### src/rtl/rr_arbiter8.sv
// 8-way round-robin arbiter with a registered one-hot grant held until done.
// Optional grant watchdog is built when ARB_TIMEOUT_EN is defined.
module rr_arbiter8 #(
  parameter int unsigned TIMEOUT_CYCLES = 16
) (
  input  logic       clk,
  input  logic       rst,
  input  logic [7:0] req,
  input  logic       done,
  output logic [7:0] gnt,
  output logic       gnt_valid,
  output logic       timeout
);

  localparam int unsigned N_REQ = 8;
  localparam int unsigned IDX_W = 3;
  localparam int unsigned CNT_W = 8;

  typedef enum logic {
    IDLE  = 1'b0,
    GRANT = 1'b1
  } state_e;

  if (TIMEOUT_CYCLES < 2 || TIMEOUT_CYCLES > 255) begin : g_bad_timeout
    $error("rr_arbiter8: TIMEOUT_CYCLES must be in 2..255");
  end

  state_e             state_q;
  logic [N_REQ-1:0]   gnt_q;
  logic               gnt_valid_q;
  logic               timeout_q;
  logic [IDX_W-1:0]   ptr_q;
  logic [IDX_W-1:0]   gnt_idx_q;
  logic [IDX_W-1:0]   gnt_idx_d;
  logic [IDX_W-1:0]   scan_idx;
  logic               found;

`ifdef ARB_TIMEOUT_EN
  localparam logic [CNT_W-1:0] CNT_LAST = CNT_W'(TIMEOUT_CYCLES - 1);
  logic [CNT_W-1:0]   cnt_q;
`endif

  // First requester at or after ptr, wrapping modulo 8.
  always_comb begin
    gnt_idx_d = '0;
    scan_idx  = '0;
    found     = 1'b0;
    for (int i = 0; i < N_REQ; i++) begin
      scan_idx = ptr_q + IDX_W'(i);
      if (!found && req[scan_idx]) begin
        gnt_idx_d = scan_idx;
        found     = 1'b1;
      end
    end
  end

  always_ff @(posedge clk) begin
    if (rst) begin
      state_q     <= IDLE;
      gnt_q       <= '0;
      gnt_valid_q <= 1'b0;
      timeout_q   <= 1'b0;
      ptr_q       <= '0;
      gnt_idx_q   <= '0;
`ifdef ARB_TIMEOUT_EN
      cnt_q       <= '0;
`endif
    end else begin
      timeout_q <= 1'b0;
      case (state_q)
        IDLE: begin
          if (found) begin
            state_q     <= GRANT;
            gnt_q       <= N_REQ'(1) << gnt_idx_d;
            gnt_valid_q <= 1'b1;
            gnt_idx_q   <= gnt_idx_d;
`ifdef ARB_TIMEOUT_EN
            cnt_q       <= '0;
`endif
          end
        end
        GRANT: begin
          if (done) begin
            state_q     <= IDLE;
            gnt_q       <= '0;
            gnt_valid_q <= 1'b0;
            ptr_q       <= gnt_idx_q + IDX_W'(1);
`ifdef ARB_TIMEOUT_EN
          end else if (cnt_q == CNT_LAST) begin
            // Watchdog release: identical to done, plus a one-cycle flag.
            state_q     <= IDLE;
            gnt_q       <= '0;
            gnt_valid_q <= 1'b0;
            ptr_q       <= gnt_idx_q + IDX_W'(1);
            timeout_q   <= 1'b1;
          end else begin
            cnt_q       <= cnt_q + CNT_W'(1);
`endif
          end
        end
        default: begin
          state_q     <= IDLE;
          gnt_q       <= '0;
          gnt_valid_q <= 1'b0;
        end
      endcase
    end
  end

  assign gnt       = gnt_q;
  assign gnt_valid = gnt_valid_q;
  assign timeout   = timeout_q;

endmodule

### config.mk
export PLATFORM = asap7
export DESIGN_NAME = rr_arbiter8
export DESIGN_NICKNAME = d
export VERILOG_FILES = /design/src/rtl/rr_arbiter8.sv
export SDC_FILE = /design/constraint.sdc
export NUM_CORES = 1
export LEC_CHECK = 0
export ABC_AREA = 1
export BUFFER_PORTS_ARGS = -buffer_cell BUFx2_ASAP7_75t_R
export CORE_UTILIZATION = 61
export CORNER = BC
export CTS_CLUSTER_SIZE = 25
export DETAILED_ROUTE_END_ITERATION = 10
export GPL_TIMING_DRIVEN = 0
export PLACE_DENSITY = 0.83
export SLEW_MARGIN = 20
export SYNTH_ARGS = -nofsm -noshare
export SYNTH_HDL_FRONTEND = slang
export SYNTH_SLANG_ARGS = --single-unit
### constraint.sdc
# times in ps, capacitances in fF
create_clock -name clk -period 380 [get_ports clk]
set_input_delay 38 -clock clk [delete_from_list [all_inputs] [get_ports clk]]
set_output_delay 38 -clock clk [all_outputs]
set_load 5 [all_outputs]
* Word-level counts from Yosys, hierarchy flattened *
Cells that the tools add are included.

storage, ports and cells
  flip-flop bits (word level) = 16
  input port bits = 11
  output and inout bits = 10
  word-level logic and storage cells = 83

cells by class
  add/subtract/negate cells = 8
  $lt $le $gt $ge = 8
  equal/unequal tests = 2
  shift-type cells = 1
  multiplexer cells = 41
  bitwise gates (word level) = 1
  reductions and logical operators = 17

operator list
  operator                                                              count
  3-bit by 4-bit < comparator with 1-bit output, second input constant  8
  1-bit binary-select mux with 3-bit select                             8
  3-bit 2-to-1 mux                                                      8
  1-bit 2-to-1 mux                                                      20
  8-bit 2-to-1 mux                                                      2
  8-bit one-hot mux with 2 select lines                                 1
  3-bit adder, second input constant                                    4
  1-bit by 3-bit << shifter with 8-bit output, first input constant     1
  1-bit logical AND                                                     7
  1-bit zero test                                                       7
  3-bit by 1-bit adder with 3-bit output, second input constant         2
  3-bit by 2-bit adder with 3-bit output, second input constant         2
  2-bit AND reduction                                                   3
  2-bit inequality test, second input constant                          2
  1-bit one-hot mux with 2 select lines                                 2
  1-bit inverter                                                        1

* Logic depth before layout (Yosys ltp) *
Gate-level depths: netlist of run 1.

  depth after elaboration = 27
  depth in mapped cells = 19
  depth with buffers taken out = 17

* Worst setup path after synthesis of run 1 *
OpenSTA, ideal clock, no wires.

  path kind = reg2reg
  start point = reg ptr_q[1]
  end point = reg gnt_q[0], in the netlist gnt[0]
  setup time = 14.0 ps
  arrival time = 289.5 ps
  data required time = 366.0 ps
  path slack = 76.5 ps
  cell stages (with the launch flop) = 15
  buffers on the path = 1
  period minus slack after synthesis = 303.5 ps
  cell sequence = DFFHQNx1 BUFx6f XOR2x2 OAI21x1 NAND2x2 NOR2x2 AOI21x1 NAND3x2 NOR2x2 NAND2x2 OAI21x1 INVx3 NOR2x2 NAND2x1 AOI21x1

on the way
  word-level cells in the longest chain between the ends = 27
  elaborated cells on any way between the ends = 58
  those cells by class = add/sub (7); eq/ne (1); shift (1); mux (34); reduce/logical (15)

ends and longest elaborated chain
  element                                                                          line  RTL
  start, declared                                                                  32    logic [IDX_W-1:0] ptr_q;
  start signal, assigned                                                           87    ptr_q <= gnt_idx_q + IDX_W'(1);
  branches (longest 27 deep; another with 3-bit by 1-bit adder with 3-bit output)  n/a
  end signal, assigned                                                             74    gnt_q <= N_REQ'(1) << gnt_idx_d;
  end, declared                                                                    29    logic [N_REQ-1:0] gnt_q;

Several ways; the timed one is not identified. The select of a mux whose other input is x is not followed.
A chain may end at the register's enable or synchronous reset.

* Final worst setup path of run 1 *
  start point = reg ptr_q[1]
  end point = reg gnt_q[2], in the netlist gnt[2]

Same word-level chain as after synthesis.

==> results of run 1 <==
## worst max-delay path, stage by stage, from the launching register on
cell and delay [ps]:
DFFHQNx1 41, BUFx6f 18, XOR2x2 47, OAI21x1 19, NAND2x2 17, NOR2x2 11, AOI21x1 32, NAND3x2 18
NOR2x2 17, NAND2x2 12, OAI21x1 24, INVx3 16, NOR2x2 21, NAND2x1 11, AOI21x1 9
## where the power goes
| group | internal [mW] | total [mW] | leakage (nW) | switching, mW |
|---|---|---|---|---|
| combinational | 0.0731 | 0.234 | 19.7 | 0.161 |
| clock | 0.0108 | 0.0301 | 0.130 | 0.0193 |
| sequential | 0.0745 | 0.0784 | 2.60 | 0.00389 |
| total | 0.158 | 0.342 | 22.4 | 0.184 |
## worst min-delay path by stage
| stage | start | endpoint | slack (ps) | depth (start not counted) |
|---|---|---|---|---|
| 2_1_floorplan | gnt_idx_q[2] | gnt_idx_q[2] | 42 | 1 |
| 3_3_place_gp | gnt_idx_q[2] | gnt_idx_q[2] | 43 | 1 |
| 3_5_place_dp | gnt_idx_q[2] | gnt_idx_q[2] | 43 | 1 |
| 4_1_cts | rst | gnt_idx_q[0] | 24 | 3 |
| 5_1_grt | rst | gnt_idx_q[0] | 24 | 3 |
| 6_report | rst | gnt_idx_q[0] | 24 | 3 |
## Yosys cell counts
library cell / number / share of area, %
NOR2x1: 48 / 13
NAND2x1: 47 / 12
INVx1: 34 / 4.5
AOI21x1: 33 / 12
OAI21x1: 24 / 8.4
NAND3x1: 22 / 11
DFFHQNx1: 16 / 14
AO21x1: 7 / 1.8
NOR3x1: 7 / 3.4
AND2x2: 6 / 1.6
NOR2x2: 5 / 2.2
XOR2x2: 5 / 2.4
BUFx3: 4 / 1.1
AND3x1: 3 / 0.79
AO22x1: 3 / 1.2
BUFx2: 3 / 0.66
OA21x2: 3 / 0.92
XNOR2x2: 3 / 1.4
BUFx6f: 2 / 0.88
INVx3: 2 / 0.44
NAND2x2: 2 / 0.88
NAND3x2: 2 / 1.8
NOR3x2: 2 / 1.8
AOI211x1: 1 / 0.53
BUFx12f: 1 / 0.79
BUFx4f: 1 / 0.35
INVx2: 1 / 0.18
OA211x2: 1 / 0.35
OR2x2: 1 / 0.26
TIELOx1: 1 / 0.13
## layout make-up
| class | instances | area (sq um) |
|---|---|---|
| buffer | 11 | 1.24 |
| timing repair buffer | 19 | 1.39 |
| inverter | 37 | 1.69 |
| tie | 1 | 0.0437 |
| multi-input combinational | 225 | 25.6 |
| sequential | 16 | 4.67 |
| clock buffer | 3 | 0.219 |
| fill | 311 | 17.2 |
| tap | 54 | 1.57 |
## registers in the layout (all words and copies together) (netlist names)
signal and count:
gnt 8, gnt_idx_q 3, ptr_q 3, gnt_valid 1
state_q 1
## through the flow
stage | util [%] | cell area, sq um | cells | power, mW
2_1_floorplan | - | 33.2 | 290 | 0.291
3_3_place_gp | 67.5 | 36.2 | 363 | 0.314
3_5_place_dp | 67.5 | 36.2 | 363 | 0.316
4_1_cts | 67.9 | 36.4 | 366 | 0.344
5_1_grt | 67.9 | 36.4 | 366 | 0.355
6_report | 67.9 | 36.4 | 366 | 0.342
## metal layers
metal / vias up / wire [um] / global-route usage (%)
M1: 974 / - / -
M2: 1206 / 208 / 18.4
M3: 82 / 264 / 16.2
M4: 15 / 37 / 1.59
M5: 0 / 12 / 1.47
M6: 0 / 0 / 0
M7: - / 0 / 0
## cell families after synthesis
logic type,after synthesis,share of synthesized area [%]
AND/OR/NAND/NOR,145,48.3
AO/OA/AOI/OAI,72,24.9
buffers and inverters,48,8.83
flip-flops,16,14.1
XOR/XNOR,8,3.86
other,1,0.132
==> metrics.cfg, run 1 <==
[run_status]
status = completed

[global_routing]
overflow = 0
grt_pass1_vias = 2139
grt_max_degree = 11
grt_pass1_wl_um = 910
grt_use_total_pct = 7.85

[logic_synthesis]
synth_nets = 301
synth.distinct_cells = 30
synth_warnings = 1
ys_ff_latch = 16
syn-mean-instance-area_sq_um = 0.114
syn_area_sq_um = 33.2
yosysSeqAreaShare_pct = 14.1
syn_inst = 290

[sta]
hold_violations = 0
worst_slack_ps = 47.0
rsz0062_at_grt = no
hold_ws_ps = 23.6
tns_ps = 0
max_slew_margin_pct = 80.5
fin_crit_ps = 333
timing.fmax_mhz = 3000
setup_viol = 0
skew_ps = 1.96
tightest_slew_ps = 62.4
fin_crit_sh_pct = 87.6
drv_slew = 0

[floorplanning]
core_area_sq_um = 53.5
die_w_um = 9.38
ios = 21
fp.dieH_um = 9.38
start_util_pct = 62.0
dieArea_sq_um = 87.9
num_rows = 27

[finish]
drive_above_1_share_pct = 21.2
diodes = 0
mostFrequentLayoutCell = NOR2x1
nets = 325
final_cell_mix = 48 x NOR2x1, 47 x NAND2x1, 34 x INVx1, 33 x AOI21x1, 25 x BUFx2
area_growth_pct = 9.57

[clocking]
cts_sinks = 16
postCtsSetupBuffers = 0
cts-root-buf = BUFx2
cts_tree = done
cts_max_level = 1
holdBufCountCts = 0
path_clk_slew_ps = 20
worst_skew_pair.late_latency_ps = 31
cts_made_buffers = 3
clockBufferDepth = 2
postCtsResizedCells = 0

[placement]
dp_hpwl_um = 446
dp_worst_setup_slack_ps = 50.9
io_buffer_count = 19
place.gp.congestion = 0.512

[power_and_ir_drop]
ir_worst_vdd_mv = 2.20
p_leak_nw = 22.4
power_density_nw_per_um2 = 9410

[critical_path]
r2r_end = gnt[2]
endpoint_kind = flop
reg2reg_depth = 14
r2r_start = ptr_q[1]
worst_ep_required_time_ps = 402
crit_fanout = 10
critPathCapture = gnt[2]
ff2ff_setup_slack_ps = 47
start_kind = flop
path_class = flop to flop
startpoint = ptr_q[1]
cp.arrival_ps = 355

[routing]
drc = 0
dr.pass1.iters = 2
drt_iter0_markers = 6
routedWlPerCell_um = 1.43
wl_um = 523
vias_per_cell = 6.22
ant_nets = 0
via_count = 2277

[job]
drv_cap = 0

[worst_hold_path]
hold_path.class = input port to flop

Note: power is estimated with default switching activity, not from simulation.
==> inputs of run 2 (changes only) <==
--- a/config.mk
+++ b/config.mk
@@ -7,12 +7,14 @@
 export LEC_CHECK = 0
 export ABC_AREA = 1
 export BUFFER_PORTS_ARGS = -buffer_cell BUFx2_ASAP7_75t_R
-export CORE_UTILIZATION = 61
+export CORE_UTILIZATION = 62
 export CORNER = BC
+export CTS_BUF_LIST = BUFx4_ASAP7_75t_R
 export CTS_CLUSTER_SIZE = 25
 export DETAILED_ROUTE_END_ITERATION = 10
 export GPL_TIMING_DRIVEN = 0
-export PLACE_DENSITY = 0.83
+export PLACE_DENSITY = 0.84
+export RECOVER_POWER = 100
 export SLEW_MARGIN = 20
 export SYNTH_ARGS = -nofsm -noshare
 export SYNTH_HDL_FRONTEND = slang
==> run 2 against run 1 <==
Setup slack worse by 15 ps. Final cell count shrank 0.27%. Die area fell by 1.3%. Combinational power is essentially flat. Routed wire length increased by 3.4%. Register-to-register slack worse by 15 ps. Global-route usage rose by 0.10 points. Critical path type unchanged. Largest power group unchanged.
==> metrics.cfg, run 2 (synthesis results as in run 1) <==
[finish]
instances_no_fill = 365  ; -0.27%
final_util_pct = 71.2  ; +3.2 points
multi_input_area_sq_um = 25.6  ; unchanged
mostFrequentLayoutCell = NOR2x1
diodes = 0  ; unchanged
area_growth_pct = 9.75
stdcell_area_sq_um = 36.4  ; +0.16%
fillers = 290  ; -6.8%
final_cell_mix = 48 x NOR2x1, 47 x NAND2x1, 35 x INVx1, 33 x AOI21x1, 24 x OAI21x1
drive_above_1_share_pct = 21.1  ; -0.068 points
nets = 325  ; unchanged
largest_register_ff_count = 8  ; unchanged
regArea_sq_um = 4.67  ; unchanged

[floorplanning]
ios = 21  ; unchanged
dieArea_sq_um = 86.8  ; -1.3%
fp.dieH_um = 9.32  ; -0.64%
die_w_um = 9.32  ; -0.64%
start_util_pct = 64.9  ; +2.9 points
num_rows = 26  ; -3.7%
core_area_sq_um = 51.2  ; -4.4%

[sta]
fin_crit_sh_pct = 91.6  ; +4.0 points
fin_crit_ps = 348  ; +15.1 ps
setup_viol = 0  ; unchanged
max_slew_margin_pct = 75.7  ; -4.8 points
rsz0062_at_grt = no
worst_slack_ps = 31.9  ; -15.1 ps
tightest_slew_ps = 77.8  ; +15.4 ps
tns_ps = 0  ; unchanged
drv_slew = 0  ; unchanged
skew_ps = 1.46  ; -0.504 ps
timing.fmax_mhz = 2870  ; -4.3%
hold_ws_ps = 19.2  ; -4.35 ps
hold_violations = 0  ; unchanged

[critical_path]
cp_slowest_cell = DFFHQNx1
critPathCapture = gnt[4]
worstPathCellList = BUFx3, INVx1, NOR2x1, NOR2x1, NAND2x1, AOI21x1, NOR2x1, NAND3x2, NOR2x1, NAND3x1, NAND2x1, NOR2x1, NAND2x1, NOR2x1, NAND3x1, AOI21x1
r2r_end = gnt[4]
ff2ff_setup_slack_ps = 32  ; -15 ps
crit_fanout = 10  ; unchanged
r2r_start = ptr_q[0]
cp.arrival_ps = 375  ; +20 ps
path_class = flop to flop
cpPeakStageDelay_ps = 36  ; -11 ps
reg2reg_depth = 16  ; +2
cp_common_cell = NOR2x1
start_kind = flop
worst_ep_required_time_ps = 407  ; +5 ps
endpoint_kind = flop
startpoint = ptr_q[0]

[worst_hold_path]
hold-path-cell-count = 3  ; unchanged
hold_path.class = input port to flop

[clocking]
postCtsResizedCells = 0  ; unchanged
holdBufCountCts = 0  ; unchanged
path_clk_slew_ps = 15  ; -5 ps
cts-root-buf = BUFx4
worst_skew_pair.late_latency_ps = 38  ; +6 ps
postCtsSetupBuffers = 0  ; unchanged
clockBufferDepth = 2  ; unchanged
cts_sinks = 16  ; unchanged
cts_made_buffers = 3  ; unchanged
cts_max_level = 1  ; unchanged
cts_tree = done

[routing]
via_count = 2313  ; +1.6%
dr_wl_m4_um = 45  ; +22%
wl_um = 541  ; +3.4%
m2Wirelength_um = 220  ; +5.8%
ant_nets = 0  ; unchanged
drt_iter0_markers = 22  ; +16
dr.pass1.iters = 3  ; +1
routedWlPerCell_um = 1.48  ; +3.7%
drc = 0  ; unchanged
wl_m3_um = 258  ; -2.3%
vias_per_cell = 6.34  ; +1.9%

[power_and_ir_drop]
power_density_nw_per_um2 = 9720  ; +3.3%
total_power_mw = 0.354  ; +3.5%
p_leak_nw = 22.5  ; +0.37%
ir_worst_vdd_mv = 1.94  ; -12%

[placement]
dp_cells = 361  ; -0.55%
dp_hpwl_um = 455  ; +2.2%
io_buffer_count = 19  ; unchanged
place_area_sq_um = 36.1  ; -0.16%
place.gp.congestion = 0.499  ; -2.6%
dp_worst_setup_slack_ps = 51.7  ; +0.824 ps

[global_routing]
grt_use_total_pct = 7.95  ; +0.10 points
overflow = 0  ; unchanged
grt_max_degree = 11  ; unchanged
grt_pass1_vias = 2147  ; +0.37%
grt_pass1_wl_um = 920  ; +1.1%

[job]
drv_cap = 0  ; unchanged

[run_status]
status = completed

-- run 2: critical path: cells and delay by family (launching register included) --
kind                   cells  cell delay (ps)
AND/OR/NAND/NOR           12              216
buffers and inverters      2               53
flip-flops                 1               36
AO/OA/AOI/OAI              2               25
-- run 2: worst min-delay path by stage --
stage / startpoint / to / slack (ps)
after detailed placement: gnt_idx_q[2] / gnt_idx_q[2] / 44
after floorplan: gnt_idx_q[2] / gnt_idx_q[2] / 42
after global placement: gnt_idx_q[2] / gnt_idx_q[2] / 43
final: rst / gnt_idx_q[0] / 19
after CTS: rst / gnt_idx_q[0] / 19
after global routing: rst / gnt_idx_q[0] / 19
-- run 2: cell type report --
class,count,share of cell area [%]
multi-input combinational,225,70.1
sequential,16,12.8
inverter,37,4.60
tap,52,4.16
timing repair buffer,19,3.80
buffer,11,3.36
clock buffer,3,0.840
clock inverter,1,0.160
tie,1,0.120
-- run 2: power breakdown --
group | internal (mW) | switching (mW)
clock | 0.0198 | 0.0210
sequential | 0.0749 | 0.00392
combinational | 0.0731 | 0.161
total | 0.168 | 0.186
-- run 2: metal layers --
| metal | vias up | track usage (%) | share of wire, % |
|---|---|---|---|
| M2 | 1215 | 19.3 | 41 |
| M6 | 0 | 0 | 0 |
| M3 | 108 | 15.8 | 48 |
| M1 | 974 | - | - |
| M5 | 0 | 1.71 | 3.0 |
| M4 | 16 | 1.50 | 8.3 |
| M7 | - | 0 | 0 |
==> inputs of run 3 (changes only) <==
--- a/config.mk
+++ b/config.mk
@@ -7,6 +7,7 @@
 export LEC_CHECK = 0
 export ABC_AREA = 1
 export BUFFER_PORTS_ARGS = -buffer_cell BUFx2_ASAP7_75t_R
+export CORE_MARGIN = 1
 export CORE_UTILIZATION = 62
 export CORNER = BC
 export CTS_BUF_LIST = BUFx4_ASAP7_75t_R
@@ -15,6 +16,7 @@
 export GPL_TIMING_DRIVEN = 0
 export PLACE_DENSITY = 0.84
 export RECOVER_POWER = 100
+export REMOVE_ABC_BUFFERS = 1
 export SLEW_MARGIN = 20
 export SYNTH_ARGS = -nofsm -noshare
 export SYNTH_HDL_FRONTEND = slang
==> run 3 against run 2 <==
Sequential cell count did not move. Non-clock buffer count down 10. Final area fell by 2.8%. Total power shrank 2.0%. Critical path depth is 1 lower. Setup slack got worse by 18 ps. Routed wire length decreased by 4.8%. Highest routed layer unchanged. Register-to-register slack got worse by 18 ps. Fmax shrank 5.0%.
==> metrics.cfg, run 3 (synthesis results as in run 1) <==
[run_status]
status = completed

[critical_path]
cp_slowest_cell = DFFHQNx3
cp.arrival_ps = 393  ; +18 ps
crit_fanout = 19  ; +9
cpPeakStageDelay_ps = 76  ; +40 ps
critPathTopFamily = simple AND/OR/NAND/NOR gates
cp_common_cell = NOR2x1
critical_path_buf_inv_count = 1  ; -1
path_class = flop to flop
worst_ep_required_time_ps = 407  ; about the same
worstPathCellList = INVx5, NOR2x1, NOR2x1, NAND2x1, AOI21x1, NOR2x1, NAND3x2, NOR2x1, NAND3x1, NAND2x1, NOR2x1, NAND2x1, NOR2x1, NAND3x1, AOI21x1
start_kind = flop
endpoint_kind = flop

[routing]
drt_iter0_markers = 33  ; +50%
dr.pass1.iters = 3  ; unchanged
routedWlPerCell_um = 1.45  ; -1.8%
ant_nets = 0  ; unchanged
drc = 0  ; unchanged
wl_um = 515  ; -4.8%
via_count = 2213  ; -4.3%
vias_per_cell = 6.25  ; -1.4%

[clocking]
path_clk_slew_ps = 14  ; about the same
cts_tree = done
worst_skew_pair.late_latency_ps = 37  ; about the same
holdBufCountCts = 0  ; unchanged
cts_made_buffers = 3  ; unchanged
cts_sinks = 16  ; unchanged
cts-root-buf = BUFx4
clockBufferDepth = 2  ; unchanged
cts_max_level = 1  ; unchanged

[sta]
max_slew_margin_pct = 78.3  ; +2.6 points
drv_slew = 0  ; unchanged
tightest_slew_ps = 69.5  ; -8.24 ps
timing.fmax_mhz = 2730  ; -5.0%
fin_crit_ps = 366  ; +18.2 ps
skew_ps = 1.48  ; +0.0188 ps
hold_violations = 0  ; unchanged
rsz0062_at_grt = no
hold_ws_ps = 22.3  ; +3.06 ps
fin_crit_sh_pct = 96.4  ; +4.8 points
setup_viol = 0  ; unchanged

[finish]
fillers = 267  ; -7.9%
stdcell_area_sq_um = 35.4  ; -2.8%
instances_no_fill = 354  ; -3.0%
nets = 315  ; -3.1%
area_growth_pct = 6.72
diodes = 0  ; unchanged
final_cell_mix = 48 x NOR2x1, 47 x NAND2x1, 33 x INVx1, 33 x AOI21x1, 24 x OAI21x1
regArea_sq_um = 4.72  ; +1.2%
multi_input_area_sq_um = 25.6  ; unchanged
largest_register_ff_count = 8  ; unchanged
final_util_pct = 69.2  ; -2.0 points
drive_above_1_share_pct = 19.5  ; -1.5 points
mostFrequentLayoutCell = NOR2x1

[floorplanning]
start_util_pct = 64.9  ; unchanged
die_w_um = 9.32  ; unchanged
core_area_sq_um = 51.2  ; unchanged
num_rows = 26  ; unchanged
dieArea_sq_um = 86.8  ; unchanged
ios = 21  ; unchanged
fp.dieH_um = 9.32  ; unchanged

[power_and_ir_drop]
p_leak_nw = 21.1  ; -6.1%
power_density_nw_per_um2 = 9790  ; +0.73%
ir_worst_vdd_mv = 2.40  ; +24%
total_power_mw = 0.347  ; -2.0%

[placement]
dp_hpwl_um = 422  ; -7.2%
dp_cells = 350  ; -3.0%
place.gp.congestion = 0.517  ; +3.7%
io_buffer_count = 19  ; unchanged
place_area_sq_um = 34.9  ; -3.4%

[worst_hold_path]
hold_path.class = input port to flop

[job]
drv_cap = 0  ; unchanged

[global_routing]
grt_pass1_vias = 2194  ; +2.2%
grt_max_degree = 20  ; +9
overflow = 0  ; unchanged
grt_pass1_wl_um = 913  ; -0.76%
grt_use_total_pct = 7.79  ; -0.16 points

-- run 3: cell types whose count changed in the layout (fill, tap and decap cells not counted), moves of 2 or more --
cell and delta:
INVx1 -2, BUFx3 -3, DFFHQNx1 -2, BUFx2 -4, DFFHQNx3 +2
-- run 3: layout make-up --
type | instances | share of cell area (%)
Timing Repair Buffer | 20 | 4.32
Clock buffer | 3 | 0.864
Tap cell | 52 | 4.28
Sequential cell | 16 | 13.3
Inverter | 37 | 4.94
Multi-Input combinational cell | 225 | 72.1
Tie cell | 1 | 0.123
-- run 3: power by group --
group	switching (mW)	internal, mW
logic	0.154	0.0688
clock network	0.0196	0.0190
registers	0.00948	0.0754
-- run 3: worst register-to-register path, stage delays in order (launching register included) --
cell and delay, ps:
DFFHQNx3 76, INVx5 37, NOR2x1 27, NOR2x1 14, NAND2x1 9, AOI21x1 14
NOR2x1 33, NAND3x2 35, NOR2x1 24, NAND3x1 14, NAND2x1 9, NOR2x1 9
NAND2x1 8, NOR2x1 24, NAND3x1 13, AOI21x1 10
-- run 3: repair_timing --
item | CTS | global route
gates cloned | 0 | 0
hold endpoints to repair | 0 | 0
resized for setup | 5 | 3
pin swaps | 0 | 1
setup endpoints to repair | 13 | 8
setup buffers | 1 | 0
-- run 3: routing by layer --
| layer | up-vias | wire length, um | track usage [%] |
|---|---|---|---|
| M7 | - | 0 | 0 |
| M6 | 0 | 0 | 0 |
| M5 | 0 | 12 | 1.66 |
| M4 | 13 | 40 | 1.83 |
| M3 | 85 | 260 | 16.3 |
| M2 | 1162 | 201 | 17.7 |
| M1 | 953 | - | - |
-- run 3: path summary, 6_finish.rpt --
kind | slack [ps] | to | start | cells after the start
setup / recovery | 14 | gnt[6] | ptr_q[0] | 15
hold / removal | 22 | gnt[0] | rst | 2
setup reg to reg | 14 | gnt[6] | ptr_q[0] | 15
hold reg to reg | 43 | gnt_idx_q[2] | gnt_idx_q[2] | 1
-- run 3: per-stage QoR --
| stage | setup WS [ps] | setup TNS, ps |
|---|---|---|
| floorplan | -56.8 | -640 |
| global placement | -103 | -1216 |
| detailed placement | -106 | -1251 |
| CTS | 5.62 | 0 |
| global route | 0.709 | 0 |
| finish | 13.7 | 0 |
